**src/rtl/tilt_axis_ctrl.sv**
```systemverilog
// tilt_axis_ctrl: single-axis gesture-to-command controller (two hand coordinates -> slew-limited command byte)
//   clock, reset      : system clock, synchronous active-high reset
//   enable            : 0 forces the target to NEUTRAL
//   snap              : 1 bypasses slew limiting (mag follows target every cycle)
//   frame_valid       : one-cycle strobe qualifying pos_a/pos_b
//   pos_a, pos_b      : hand coordinates, 0 = not detected
//   mag               : registered command value
//   direction         : 0 none, 1 positive, 2 negative
//   lost              : hands lost, target forced to NEUTRAL
//   settled           : mag equals target
module tilt_axis_ctrl #(
    parameter int COORD_W     = 16,
    parameter int OUT_W       = 8,
    parameter int NEUTRAL     = 116,
    parameter int DEAD        = 38,
    parameter int SAT         = 230,
    parameter int SHIFT       = 2,
    parameter int OUT_MIN     = 68,
    parameter int OUT_MAX     = 184,
    parameter int ZONE_MAX    = 511,
    parameter int LOST_FRAMES = 8,
    parameter int SLEW_DIV    = 50000,
    parameter int SLEW_STEP   = 2
) (
    input  logic               clock,
    input  logic               reset,
    input  logic               enable,
    input  logic               snap,
    input  logic               frame_valid,
    input  logic [COORD_W-1:0] pos_a,
    input  logic [COORD_W-1:0] pos_b,
    output logic [OUT_W-1:0]   mag,
    output logic [1:0]         direction,
    output logic               lost,
    output logic               settled
);
    localparam int DW = COORD_W + 1;
    localparam int MW = $clog2(LOST_FRAMES + 1);
    localparam int CW = $clog2(SLEW_DIV + 1);
    localparam logic [OUT_W-1:0] NEU = OUT_W'(NEUTRAL);

    logic               cap_v, cap_ok;
    logic [COORD_W-1:0] cap_a, cap_b;
    logic [DW-1:0]      diff, raw, span;
    logic [OUT_W-1:0]   off, target, target_nxt, mag_nxt, gap, step;
    logic [1:0]         dir_nxt;
    logic [MW-1:0]      miss, miss_nxt;
    logic               lost_nxt, tick;
    logic [CW-1:0]      cnt;

    always_comb begin
        diff = cap_a > cap_b ? {1'b0, cap_a} - {1'b0, cap_b} : {1'b0, cap_b} - {1'b0, cap_a};
        span = cap_b > cap_a ? DW'(OUT_MAX - NEUTRAL) : DW'(NEUTRAL - OUT_MIN);
        // raw is only meaningful outside the deadband, where diff >= DEAD
        raw = (diff - DW'(DEAD)) >> SHIFT;
        off = (diff >= DW'(SAT) || raw > span) ? OUT_W'(span) : OUT_W'(raw);
        target_nxt = target;
        dir_nxt = direction;
        lost_nxt = lost;
        miss_nxt = miss;
        if (cap_v) begin
            if (cap_ok) begin
                miss_nxt = '0;
                lost_nxt = 1'b0;
                target_nxt = diff < DW'(DEAD) ? NEU : cap_b > cap_a ? NEU + off : NEU - off;
                dir_nxt = diff < DW'(DEAD) ? 2'd0 : cap_b > cap_a ? 2'd1 : 2'd2;
            end else begin
                miss_nxt = miss == MW'(LOST_FRAMES) ? miss : miss + 1'b1;
                if (miss_nxt == MW'(LOST_FRAMES)) begin
                    lost_nxt = 1'b1;
                    target_nxt = NEU;
                    dir_nxt = 2'd0;
                end
            end
        end
        // enable low overrides continuously, independent of frames
        if (!enable) begin
            target_nxt = NEU;
            dir_nxt = 2'd0;
        end
        tick = cnt == CW'(SLEW_DIV - 1);
        gap = target > mag ? target - mag : mag - target;
        step = gap > OUT_W'(SLEW_STEP) ? OUT_W'(SLEW_STEP) : gap;
        mag_nxt = snap ? target : !tick ? mag : target > mag ? mag + step : mag - step;
    end

    always_ff @(posedge clock) begin
        if (reset) begin
            cap_v     <= 1'b0;
            cap_ok    <= 1'b0;
            cap_a     <= '0;
            cap_b     <= '0;
            target    <= NEU;
            direction <= 2'd0;
            lost      <= 1'b1;
            miss      <= MW'(LOST_FRAMES);
            cnt       <= '0;
            mag       <= NEU;
            settled   <= 1'b1;
        end else begin
            cap_v <= frame_valid;
            if (frame_valid) begin
                cap_a  <= pos_a;
                cap_b  <= pos_b;
                cap_ok <= pos_a != '0 && pos_b != '0 &&
                          pos_a <= COORD_W'(ZONE_MAX) && pos_b <= COORD_W'(ZONE_MAX);
            end
            target    <= target_nxt;
            direction <= dir_nxt;
            lost      <= lost_nxt;
            miss      <= miss_nxt;
            cnt       <= tick ? '0 : cnt + 1'b1;
            mag       <= mag_nxt;
            settled   <= mag_nxt == target_nxt;
        end
    end
endmodule

```
**config.mk**
```make
export PLATFORM = asap7
export DESIGN_NAME = tilt_axis_ctrl
export DESIGN_NICKNAME = d
export VERILOG_FILES = /design/src/rtl/tilt_axis_ctrl.sv
export SDC_FILE = /design/constraint.sdc
export NUM_CORES = 1
export LEC_CHECK = 0
export ABC_CLOCK_PERIOD_IN_PS = 1190
export BUFFER_PORTS_ARGS = -buffer_cell BUFx2_ASAP7_75t_R
export CORE_ASPECT_RATIO = 1.1
export CORE_MARGIN = 0.5
export CORE_UTILIZATION = 30
export CORNER = TC
export DETAILED_ROUTE_END_ITERATION = 6
export PLACE_DENSITY_LB_ADDON = 0.15
export SLEW_MARGIN = 40
export SYNTH_ARGS = -nofsm -noshare
export SYNTH_HDL_FRONTEND = slang
export SYNTH_SLANG_ARGS = --single-unit
```
**constraint.sdc**
```tcl
# times in ps, capacitances in fF
create_clock -name clock -period 1190 [get_ports clock]
set_input_delay 119 -clock clock [delete_from_list [all_inputs] [get_ports clock]]
set_output_delay 119 -clock clock [all_outputs]
set_load 2 [all_outputs]
```
[Yosys cells after proc, flatten, opt, wreduce, memory -nomap -nowiden]
Index checks and enable logic that the tools add are counted.
Widths: inputs -> output; s select.
Cells by class
  magnitude comparators: 9
  equality and inequality tests: 4
  bitwise logic cells: 1
  multiplexer cells: 22
  reductions and logical operators: 10
  $add $sub $neg: 11
Operators with widths (count)
  $mux 8: 12
  $sub 16x16->17: 2
  $gt 16x16->1: 2
  $le 16x9->1 const B: 2
  $reduce_bool 16->1: 2
  $sub 8x8->8: 3
  $ge 17x8->1 const B: 1
  $lt 17x6->1 const B: 1
  $mux 17: 1
  $sub 17x6->17 const B: 1
  $add 16x1->16 const B: 1
  $eq 16x16->1 const B: 1
  $gt 15x7->1: 1
  $add 7x8->8 const A: 1
  $add 8x8->8: 1
  $eq 4x4->1 const B: 2
  $eq 8x8->1: 1
  $gt 8x2->1 const B: 1
  $gt 8x8->1: 1
  $mux 2: 4
  $mux 4: 2
  $sub 7x8->8 const A: 1
  $mux 7: 1
  $add 4x1->4 const B: 1
  other kinds (7): 11
Storage, ports and cells
  word-level logic and storage cells: 68
  input bits: 37
  bits in registers: 74

[Longest topological paths before layout]
Gate-level depths: netlist (run 1).
  depth after elaboration: 13
  mapped depth: 30
  depth with buffers taken out: 28

[Least setup slack after synthesis (run 1)]
OpenSTA, ideal clock, no wires.
  kind: reg-to-reg
  from: reg target[4]
  to: reg settled
  stages on the path, launching flop included: 30
  slack: 314.3 ps
  arrival time: 858.1 ps
  path buffers: 2
  library setup time: 17.6 ps
  cell sequence: DFFHQNx1 -> BUFx2 -> XOR2x2 -> OR4x1 -> OR5x1 -> NAND3x1 -> AO221x1 -> BUFx3 -> NAND2x2 -> INVx3 -> OR3x1 -> AND4x1 -> AND3x1 -> AND4x1 -> FAx1 -> OR4x1 -> AO21x1 -> OAI21x1 -> FAx1 -> NAND2x1 -> OA21x2 -> NOR2x1 -> AOI21x1 -> AND4x1 -> AOI21x1 -> AO221x1 -> NOR3x1 -> OA211x2 -> AND4x1 -> OA221x2
Between the ends
  cells in the longest elaborated chain, start to end: 9
  elaborated cells on any way between the ends: 16
  those cells by class: add/sub (4); order compare (2); eq/ne (1); mux (9)
Ends and longest elaborated chain
  start, declared: line 45  | logic [OUT_W-1:0] off, target, target_nxt, mag_nxt, gap, step;
  start signal, assigned: line 108  | target <= target_nxt;
  $sub 8x8->8 / $gt 8x8->1 (equally long branches): line 82, 84
  $mux 8: line 82  | gap = target > mag ? target - mag : mag - target;
  $gt 8x2->1: line 83  | step = gap > OUT_W'(SLEW_STEP) ? OUT_W'(SLEW_STEP) : gap;
  $mux 8: line 83
  $sub 8x8->8 / $add 8x8->8 (equally long branches): line 84  | mag_nxt = snap ? target : !tick ? mag : target > mag ? mag + step : mag - step;
  $mux 8 (3 in series): line 84
  $eq 8x8->1 *: line 114  | settled <= mag_nxt == target_nxt;
  end signal, assigned: line 114
  end, declared: line 35  | output logic settled
Mark *: on every way between the ends. The rest lies on a longest branch, timed or not.
A chain may end at the register's enable or synchronous reset.

[Worst setup path after layout (run 1)]
Same ends and word-level chain as after synthesis.

==> qor.txt, run 1 <==
worst hold start -> cnt[2]
CTS tree -> built
Crit path top cell by count -> AND4x1
Reg-to-Reg End -> settled
Crit path max-delay family -> simple AND/OR/NAND/NOR gates
fmax -> 1040 MHz
Netlist cell types -> 53
synthesized area -> 105 sq um
Hold Path Cell Cnt -> 2
Clk network pwr share -> 0.186
vias in the first global route -> 7125
fill count -> 1696
crit share post-route -> 0.805
largest net degree at the start of global routing -> 64
Sw Share -> 0.390
top cells by area, synth -> DFFHQNx1 (21%), NAND2x1 (9.0%), OA211x2 (5.4%)
final WL -> 2250 um
share of cells above drive strength 1 -> 0.363
flops & latches, synth -> 74
Worst-path clk slew -> 27 ps
DIE AREA -> 387 sq um
crit path max fanout -> 9
CTS root buf -> BUFx4
Syn Area/Cell -> 0.120 sq um
Final Core Density -> 0.321
Slowest-stage cell, CP -> DFFHQNx1
post_cts resized -> 0
worst slew pin tran -> 186 ps
WHS Endpoint -> cnt[2]
Seq pwr share -> 0.325
Num CTS Buffers -> 9
Setup Fix Bufs, Post-CTS -> 0
top cell type's share of synthesized area -> 0.206
Syn Nets -> 913
Synth warnings -> 1
Post-synth ARST share -> 0
Clock Latency Late Sink -> 69 ps
Setup violations, final -> 0
sw power -> 97.7 uW
Synth area leader -> DFFHQNx1
die width -> 18.8 um
clk buf depth -> 2
VDD IR max -> 547 uV
register area share after synthesis -> 0.206
WL/cell -> 2.17 um
via/cell ratio -> 7.40
WP data required -> 1247 ps
Hold Vio Cnt, Final -> 0
Max-Cap Viols -> 0
critical path startpoint category -> flip-flop
clk sinks -> 74
hold slack -> 66.3 ps
initial drt markers -> 237
setup slack, reg-to-reg -> 232 ps
WS Path Type -> reg -> reg
gr usage total -> 0.0718
Worst Path Buf+Inv -> 1
nets -> 932
Worst Setup End Kind -> flip-flop
outcome -> completed
RR Startpoint -> target[4]
Pleak -> 92.1 nW
Rows -> 72
combinational share of power -> 0.489
internal power -> 153 uW
Cell Pwr Density -> 2270 mW/mm^2
Starting Density -> 0.304
H-tree levels -> 3
Cells after Synth -> 870
ANT nets after route -> 0
crit path DAT -> 1015 ps
Post-CTS Hold Buffers -> 0
main flop type after synthesis -> DFFHQNx1
global-route wire length before repair -> 3550 um
number of vias in the routed layout -> 7674
# IOs -> 49
Hold Crit Class -> reg -> reg
DP HPWL -> 1800 um
Reg2Reg Depth -> 27
Die Ht -> 20.6 um
Post-Route Setup TNS -> 0 ps
grt ovf -> 0
fin crit period -> 958 ps
Max-slew headroom -> 0.419
P&R area growth vs syn -> 5.62%
PortBufs -> 48
antenna cells -> 0
gp weighted congestion -> 0.547
Final Max Slew Viols -> 0
drc violations -> 0
RSZ-0062 raised after global routing -> false
CORE AREA -> 344 sq um
DR pass1 iterations -> 4
Setup Skew -> 4.70 ps
Max stage delay on crit path -> 83 ps
[synthesized netlist by cell type, types with 8 or more instances]
library cell and number:
AND2x2 59, AND3x1 37, AND4x1 21, AO21x1 47, AO221x1 14, AO22x1 18, AOI211x1 12, AOI21x1 24
BUFx2 29, BUFx3 9, DFFHQNx1 74, INVx1 75, MAJx2 17, NAND2x1 108, NAND3x1 8, NOR2x1 28
OA211x2 48, OA21x2 29, OA31x2 9, OAI21x1 20, OR2x2 25, OR3x1 32, OR4x1 17, XNOR2x2 27
XOR2x2 15
[layout by cell type, fill, tap and decap left out, types with 5 or more instances in the layout]
cell	n
AND2x2	59
AND3x1	37
AND4x1	21
AO211x2	5
AO21x1	47
AO221x1	14
AO22x1	18
AO32x1	5
AOI211x1	12
AOI21x1	24
BUFx2	49
BUFx4	9
DFFHQNx1	74
FAx1	6
INVx1	74
MAJx2	17
NAND2x1	108
NAND3x1	8
NOR2x1	28
NOR3x1	6
OA211x2	48
OA21x2	29
OA31x2	9
OAI21x1	20
OR2x2	25
OR3x1	32
OR4x1	17
XNOR2x1	6
XNOR2x2	27
XOR2x2	15
[flip-flops by register name, summed over array words and instances, names as in the netlist]
signal and cells:
mag 8, cap_a 16, cnt 16, cap_ok 1, lost 1, cap_b 16, settled 1, target 8
cap_v 1, miss 4, direction 2
[kinds of logic after synthesis]
logic type,share of synthesized area
XOR/XNOR,0.0761
buffers and inverters,0.0657
AND/OR/NAND/NOR,0.316
AO/OA/AOI/OAI,0.302
adder cells (fa/ha/maj),0.0330
flip-flops,0.206
[power by group through the flow]
stage / combinational (mW) / sequential [mW] / clock, mW
after floorplan: 0.114 / 0.0821 / 0
after global placement: 0.123 / 0.0844 / 0
after detailed placement: 0.123 / 0.0845 / 0
after global routing: 0.129 / 0.0817 / 0.0508
final: 0.123 / 0.0813 / 0.0466
after CTS: 0.123 / 0.0814 / 0.0485
[per-layer routing]
metal / share of wire / track usage / wire length, um
M2: 0.44 / 0.177 / 1000
M3: 0.49 / 0.142 / 1110
M4: 0.047 / 0.0136 / 105
M5: 0.015 / 0.0170 / 33
M6: 0 / 0 / 0
M7: 0 / 0 / 0
[tightest hold or removal path: stages (launching register included)]
cell and delay [ps]:
DFFHQNx1 57, OAI21x1 10, AND3x1 16
[worst max path at each step]
| stage | from | to | depth (start not counted) |
|---|---|---|---|
| after CTS | target[4] | settled | 27 |
| after floorplan | target[4] | settled | 29 |
| final | target[4] | settled | 27 |
| after detailed placement | target[6] | settled | 27 |
| after global routing | target[4] | settled | 27 |
| after global placement | target[6] | settled | 27 |
[stage by stage]
step | total power [mW] | instances | setup WS (ps) | instance area (sq um)
after floorplan | 0.196 | 870 | 314 | 105
after global placement | 0.208 | 1022 | 250 | 109
after detailed placement | 0.208 | 1022 | 238 | 109
after CTS | 0.253 | 1037 | 239 | 110
after global routing | 0.261 | 1037 | 201 | 110
final | 0.250 | 1037 | 232 | 110
[layout make-up]
type / instances / area (sq um) / share of cell area
Clock buffer: 11 / 1.11 / 0.0100
Inverter: 77 / 3.43 / 0.0310
Timing Repair Buffer: 50 / 3.67 / 0.0333
Clock inverter: 4 / 0.335 / 0.00304
Sequential cell: 74 / 21.6 / 0.195
Multi-Input combinational cell: 677 / 76.1 / 0.689
Tap cell: 144 / 4.20 / 0.0380
(Power assumes the default switching activity.)
==> run 2: changes to the inputs <==
--- a/config.mk
+++ b/config.mk
@@ -5,7 +5,7 @@
 export SDC_FILE = /design/constraint.sdc
 export NUM_CORES = 1
 export LEC_CHECK = 0
-export ABC_CLOCK_PERIOD_IN_PS = 1190
+export ABC_CLOCK_PERIOD_IN_PS = 850
 export BUFFER_PORTS_ARGS = -buffer_cell BUFx2_ASAP7_75t_R
 export CORE_ASPECT_RATIO = 1.1
 export CORE_MARGIN = 0.5
==> constraint.sdc (replaced) <==
# times in ps, capacitances in fF
create_clock -name clock -period 850 [get_ports clock]
set_input_delay 85 -clock clock [delete_from_list [all_inputs] [get_ports clock]]
set_output_delay 85 -clock clock [all_outputs]
set_load 2 [all_outputs]
==> run 2 against run 1 <==
Via count increased by 2.7%. Clock power increased by 91%. Fmax increased by 13%. Sequential share of layout area decreased by 0.78 points. Final area increased by 4.1%. Worst setup slack got worse by 230 ps. Global-route usage about the same. Worst hold slack got worse by 23 ps. First-iteration DRC count decreased by 32%. Largest cell class unchanged.
==> qor.txt, run 2 (same netlist as run 1, synthesis figures left out) <==
outcome -> completed
commonest non-fill, non-tap cells in the layout -> NAND2x1 (108), DFFHQNx1 (74), INVx1 (73), AND2x2 (59), BUFx2 (49)
Hold Vio Cnt, Final -> 0 (unchanged)
setup ws final -> 2.70 ps (-229 ps)
Post-Route Setup TNS -> 0 ps (unchanged)
global-route wire length before repair -> 3600 um (+1.3%)
via/cell ratio -> 7.34 (-0.83%)
commonest non-fill, non-tap cell in the layout -> NAND2x1
Hold Crit Class -> in -> reg
largest net degree at the start of global routing -> 64 (unchanged)
crit path DAT -> 903 ps (-112 ps)
Slowest-stage cell, CP -> DFFHQNx1
DIE AREA -> 387 sq um (unchanged)
share of cells above drive strength 1 -> 0.390 (+0.0275)
DP HPWL -> 1820 um (+0.96%)
Reg2Reg Depth -> 28 (+3.7%)
Hold Path Cell Cnt -> 2 (unchanged)
WP data required -> 905 ps (-342 ps)
Starting Density -> 0.304 (unchanged)
# IOs -> 49 (unchanged)
final WL -> 2260 um (+0.44%)
nets -> 969 (+4.0%)
Num CTS Buffers -> 9 (unchanged)
RSZ-0062 raised after global routing -> true
grt ovf -> 0 (unchanged)
Die Ht -> 20.6 um (unchanged)
antenna cells -> 0 (unchanged)
die width -> 18.8 um (unchanged)
WS Path Type -> reg -> reg
DR pass1 iterations -> 4 (unchanged)
vias in the first global route -> 7272 (+2.1%)
Crit path top cell by count -> AND4x1
H-tree levels -> 3 (unchanged)
CTS root buf -> BUFx4
CTS tree -> built
fmax -> 1180 MHz (+13%)
CORE AREA -> 344 sq um (unchanged)
clk buf depth -> 2 (unchanged)
PortBufs -> 48 (unchanged)
gr usage total -> 0.0716 (-0.000174)
Setup violations, final -> 0 (unchanged)
gp weighted congestion -> 0.548 (+0.11%)
wire length on M4 -> 80 um (-24%)
VDD IR max -> 935 uV (+71%)
Rows -> 72 (unchanged)
Worst-path clk slew -> 27 ps (about the same)
Max-Cap Viols -> 0 (unchanged)
Clock Latency Late Sink -> 66 ps (-3 ps)
crit share post-route -> 0.997 (+0.192)
Post-CTS Hold Buffers -> 0 (unchanged)
pre-CTS setup slack -> -2.42 ps (-240 ps)
M2 WL -> 1040 um (+3.6%)
P&R area growth vs syn -> 10.0%
Cell Pwr Density -> 3290 mW/mm^2 (+45%)
number of vias in the routed layout -> 7882 (+2.7%)
drc violations -> 0 (unchanged)
fill count -> 1706 (+0.59%)
WL M3 -> 1120 um (+0.63%)
Final Max Slew Viols -> 0 (unchanged)
Max stage delay on crit path -> 59 ps (-25 ps)
biggest regs -> cap_a (16), cap_b (16), cnt (16)
Setup Skew -> 5.90 ps (+1.21 ps)
WL/cell -> 2.11 um (-3.0%)
clk sinks -> 74 (unchanged)
ANT nets after route -> 0 (unchanged)
Worst Setup End Kind -> flip-flop
fin crit period -> 847 ps (-111 ps)
setup slack, reg-to-reg -> 3 ps (-229 ps)
Pleak -> 101 nW (+9.4%)
Max-slew headroom -> 0.546 (+0.126)
crit path max fanout -> 5 (-4)
critical path startpoint category -> flip-flop
worst slew pin tran -> 145 ps (-40.5 ps)
initial drt markers -> 161 (-32%)
[run 2: changes by cell type in the layout (fill, tap and decap cells not counted), moves of 2 or more]
cell / change
BUFx16f: +2
BUFx24: +2
BUFx3: +34
INVx3: -2
[run 2: worst max-delay path, delay by kind of cell (launching register included)]
kind | cells | cell delay, ps
compound gates | 10 | 236
xor+xnor | 1 | 33
flops | 1 | 59
simple gates | 13 | 375
buf+inv | 2 | 34
fa+ha+maj | 2 | 96
[run 2: timing repair]
item                                    in CTS  in global routing
pin swaps                                    1                 18
resized for setup                            1                  1
endpoints found under the setup margin       1                  1
setup buffers                                1                  3
[run 2: path summary, 6_finish.rpt]
check | startpoint | to
max | target[6] | settled
max reg2reg | target[6] | settled
min reg2reg | cnt[2] | cnt[2]
min | pos_b[14] | cap_b[14]
[run 2: area by class of cell]
class	count	area, sq um	area share
clock buffer	13	2.07	0.0180
clock inverter	2	0.146	0.00127
inverter	77	3.46	0.0300
multi-input combinational	677	76.1	0.662
sequential	74	21.6	0.188
tap	144	4.20	0.0365
timing repair buffer	87	7.44	0.0647
[run 2: stage by stage]
stage               hold WS [ps]  total power [mW]  instance area, sq um  std cells  utilization
floorplan                   63.3             0.274                   105        870            -
global placement            66.1             0.292                   112       1053        0.324
detailed placement          66.7             0.292                   112       1053        0.324
CTS                         38.2             0.379                   114       1069        0.331
global route                36.6             0.393                   115       1074        0.334
finish                      43.0             0.378                   115       1074        0.334
[run 2: layer usage]
| layer | vias to the layer above | share of wire | global-route usage |
|---|---|---|---|
| M1 | 3194 | - | - |
| M2 | 4439 | 0.46 | 0.177 |
| M3 | 230 | 0.50 | 0.146 |
| M4 | 19 | 0.035 | 0.0108 |
| M5 | 0 | 0.011 | 0.0129 |
| M6 | 0 | 0 | 0 |
| M7 | - | 0 | 0 |
[run 2: where the power goes]
group	total (mW)	switching, mW	internal, mW
logic	0.175	0.0895	0.0856
clock network	0.0891	0.0397	0.0494
registers	0.114	0.00710	0.106
total	0.378	0.136	0.241
==> run 3: changes to the inputs <==
--- a/config.mk
+++ b/config.mk
@@ -11,6 +11,7 @@
 export CORE_MARGIN = 0.5
 export CORE_UTILIZATION = 30
 export CORNER = TC
+export CTS_BUF_LIST = BUFx16f_ASAP7_75t_R
 export DETAILED_ROUTE_END_ITERATION = 6
 export PLACE_DENSITY_LB_ADDON = 0.15
 export SLEW_MARGIN = 40
==> run 3 against run 2 <==
Register-to-register slack improved by 4 ps. Worst hold slack improved by 19 ps. Combinational power barely moved. Clock power rose by 55%. Clock skew fell by 1.7 ps. Via count fell by 0.51%. Final area rose by 1.4%. Core utilization rose by 0.45 points. Critical path type unchanged.
==> qor.txt, run 3 (same netlist as run 1, synthesis figures left out) <==
outcome -> completed
Non-Filler Instances -> 1074 (unchanged)
Crit path max-delay family -> simple AND/OR/NAND/NOR gates
worst slew pin tran -> 145 ps (-0.0953 ps)
Crit path top cell by count -> AND4x1
H-tree levels -> 3 (unchanged)
fin crit period -> 843 ps (-3.95 ps)
via/cell ratio -> 7.30 (-0.51%)
Setup Skew -> 4.17 ps (-1.73 ps)
commonest non-fill, non-tap cells in the layout -> NAND2x1 (108), INVx1 (74), DFFHQNx1 (74), AND2x2 (59)
share of cells above drive strength 1 -> 0.389 (-0.00108)
gr usage total -> 0.0720 (+0.000358)
drc violations -> 0 (unchanged)
VDD IR max -> 1360 uV (+45%)
Hold Vio Cnt, Final -> 0 (unchanged)
CTS tree -> built
WL/cell -> 2.11 um (about the same)
fill count -> 1691 (-0.88%)
fmax -> 1190 MHz (+0.47%)
gp weighted congestion -> 0.548 (unchanged)
nets -> 969 (unchanged)
crit path DAT -> 879 ps (-23 ps)
CTS root buf -> BUFx16f
P&R area growth vs syn -> 11.5%
clk sinks -> 74 (unchanged)
WP data required -> 886 ps (-19 ps)
Die Ht -> 20.6 um (unchanged)
Worst Path Buf+Inv -> 2 (unchanged)
vias in the first global route -> 7286 (+0.19%)
Hold Crit Class -> in -> reg
number of vias in the routed layout -> 7842 (-0.51%)
biggest regs -> cap_a (16), cap_b (16), cnt (16)
PortBufs -> 48 (unchanged)
critical path startpoint category -> flip-flop
Tot Pwr -> 428 uW (+13%)
final WL -> 2260 um (about the same)
Final Max Slew Viols -> 0 (unchanged)
die width -> 18.8 um (unchanged)
clk buf depth -> 2 (unchanged)
DR pass1 iterations -> 4 (unchanged)
CORE AREA -> 344 sq um (unchanged)
grt ovf -> 0 (unchanged)
Setup violations, final -> 0 (unchanged)
Num CTS Buffers -> 9 (unchanged)
RSZ-0062 raised after global routing -> true
Rows -> 72 (unchanged)
Pleak -> 104 nW (+2.8%)
DIE AREA -> 387 sq um (unchanged)
Slowest-stage cell, CP -> OR5x1
Clock Latency Late Sink -> 50 ps (-17 ps)
largest net degree at the start of global routing -> 64 (unchanged)
Max stage delay on crit path -> 56 ps (-3 ps)
antenna cells -> 0 (unchanged)
# IOs -> 49 (unchanged)
DP HPWL -> 1820 um (unchanged)
placed insts -> 1053 (unchanged)
Starting Density -> 0.304 (unchanged)
Max-Cap Viols -> 0 (unchanged)
Worst-path clk slew -> 12 ps (-15 ps)
Cell Pwr Density -> 3670 mW/mm^2 (+12%)
commonest non-fill, non-tap cell in the layout -> NAND2x1
global-route wire length before repair -> 3610 um (+0.19%)
Max-slew headroom -> 0.546 (about the same)
crit share post-route -> 0.992 (-0.00465)
Worst Setup End Kind -> flip-flop
crit path max fanout -> 5 (unchanged)
WS Path Type -> reg -> reg
ANT nets after route -> 0 (unchanged)
initial drt markers -> 201 (+25%)
[run 3: power by group]
group	internal, mW	total (mW)	switching, mW
Clock	0.0897	0.138	0.0480
Combinational	0.0856	0.175	0.0895
Sequential	0.108	0.115	0.00710
Total	0.284	0.428	0.145
[run 3: what timing repair did]
item,in CTS,in global routing
endpoints found under the setup margin,1,1
gates resized for setup,1,1
pin swaps,1,18
cloned,0,0
setup buffers,1,3
hold buffers,0,0
[run 3: layout make-up]
| cell class | count | area, sq um | share of cell area |
|---|---|---|---|
| Clock buffer | 11 | 3.53 | 0.0303 |
| Inverter | 77 | 3.46 | 0.0296 |
| Clock inverter | 4 | 0.248 | 0.00213 |
| Timing Repair Buffer | 87 | 7.44 | 0.0638 |
| Multi-Input combinational cell | 677 | 76.1 | 0.653 |
| Sequential cell | 74 | 21.6 | 0.185 |
| Tap cell | 144 | 4.20 | 0.0360 |
[run 3: worst paths after layout]
kind | from | end | slack [ps] | depth (start not counted)
setup / recovery | target[6] | settled | 7 | 28
hold / removal | pos_b[14] | cap_b[14] | 62 | 2
setup reg to reg | target[6] | settled | 7 | 28
hold reg to reg | cnt[2] | cnt[2] | 67 | 2
[run 3: metrics by stage]
stage | util | area [sq um] | hold WS, ps | setup TNS [ps] | setup slack [ps]
after floorplan | - | 105 | 63.3 | 0 | 2.29
after global placement | 0.324 | 112 | 66.1 | 0 | 6.55
after detailed placement | 0.324 | 112 | 66.7 | -2.42 | -2.42
after CTS | 0.336 | 116 | 59.6 | 0 | 6.61
after global routing | 0.339 | 117 | 59.5 | -26.5 | -26.5
final | 0.339 | 117 | 62.0 | 0 | 6.65
[run 3: layer usage]
| layer | vias up | global-route usage | routed length, um |
|---|---|---|---|
| M2 | 4410 | 0.177 | 1030 |
| M4 | 23 | 0.0118 | 82 |
| M6 | 0 | 0 | 0 |
| M3 | 215 | 0.146 | 1120 |
| M7 | - | 0 | 0 |
| M5 | 0 | 0.0138 | 28 |
| M1 | 3194 | - | - |
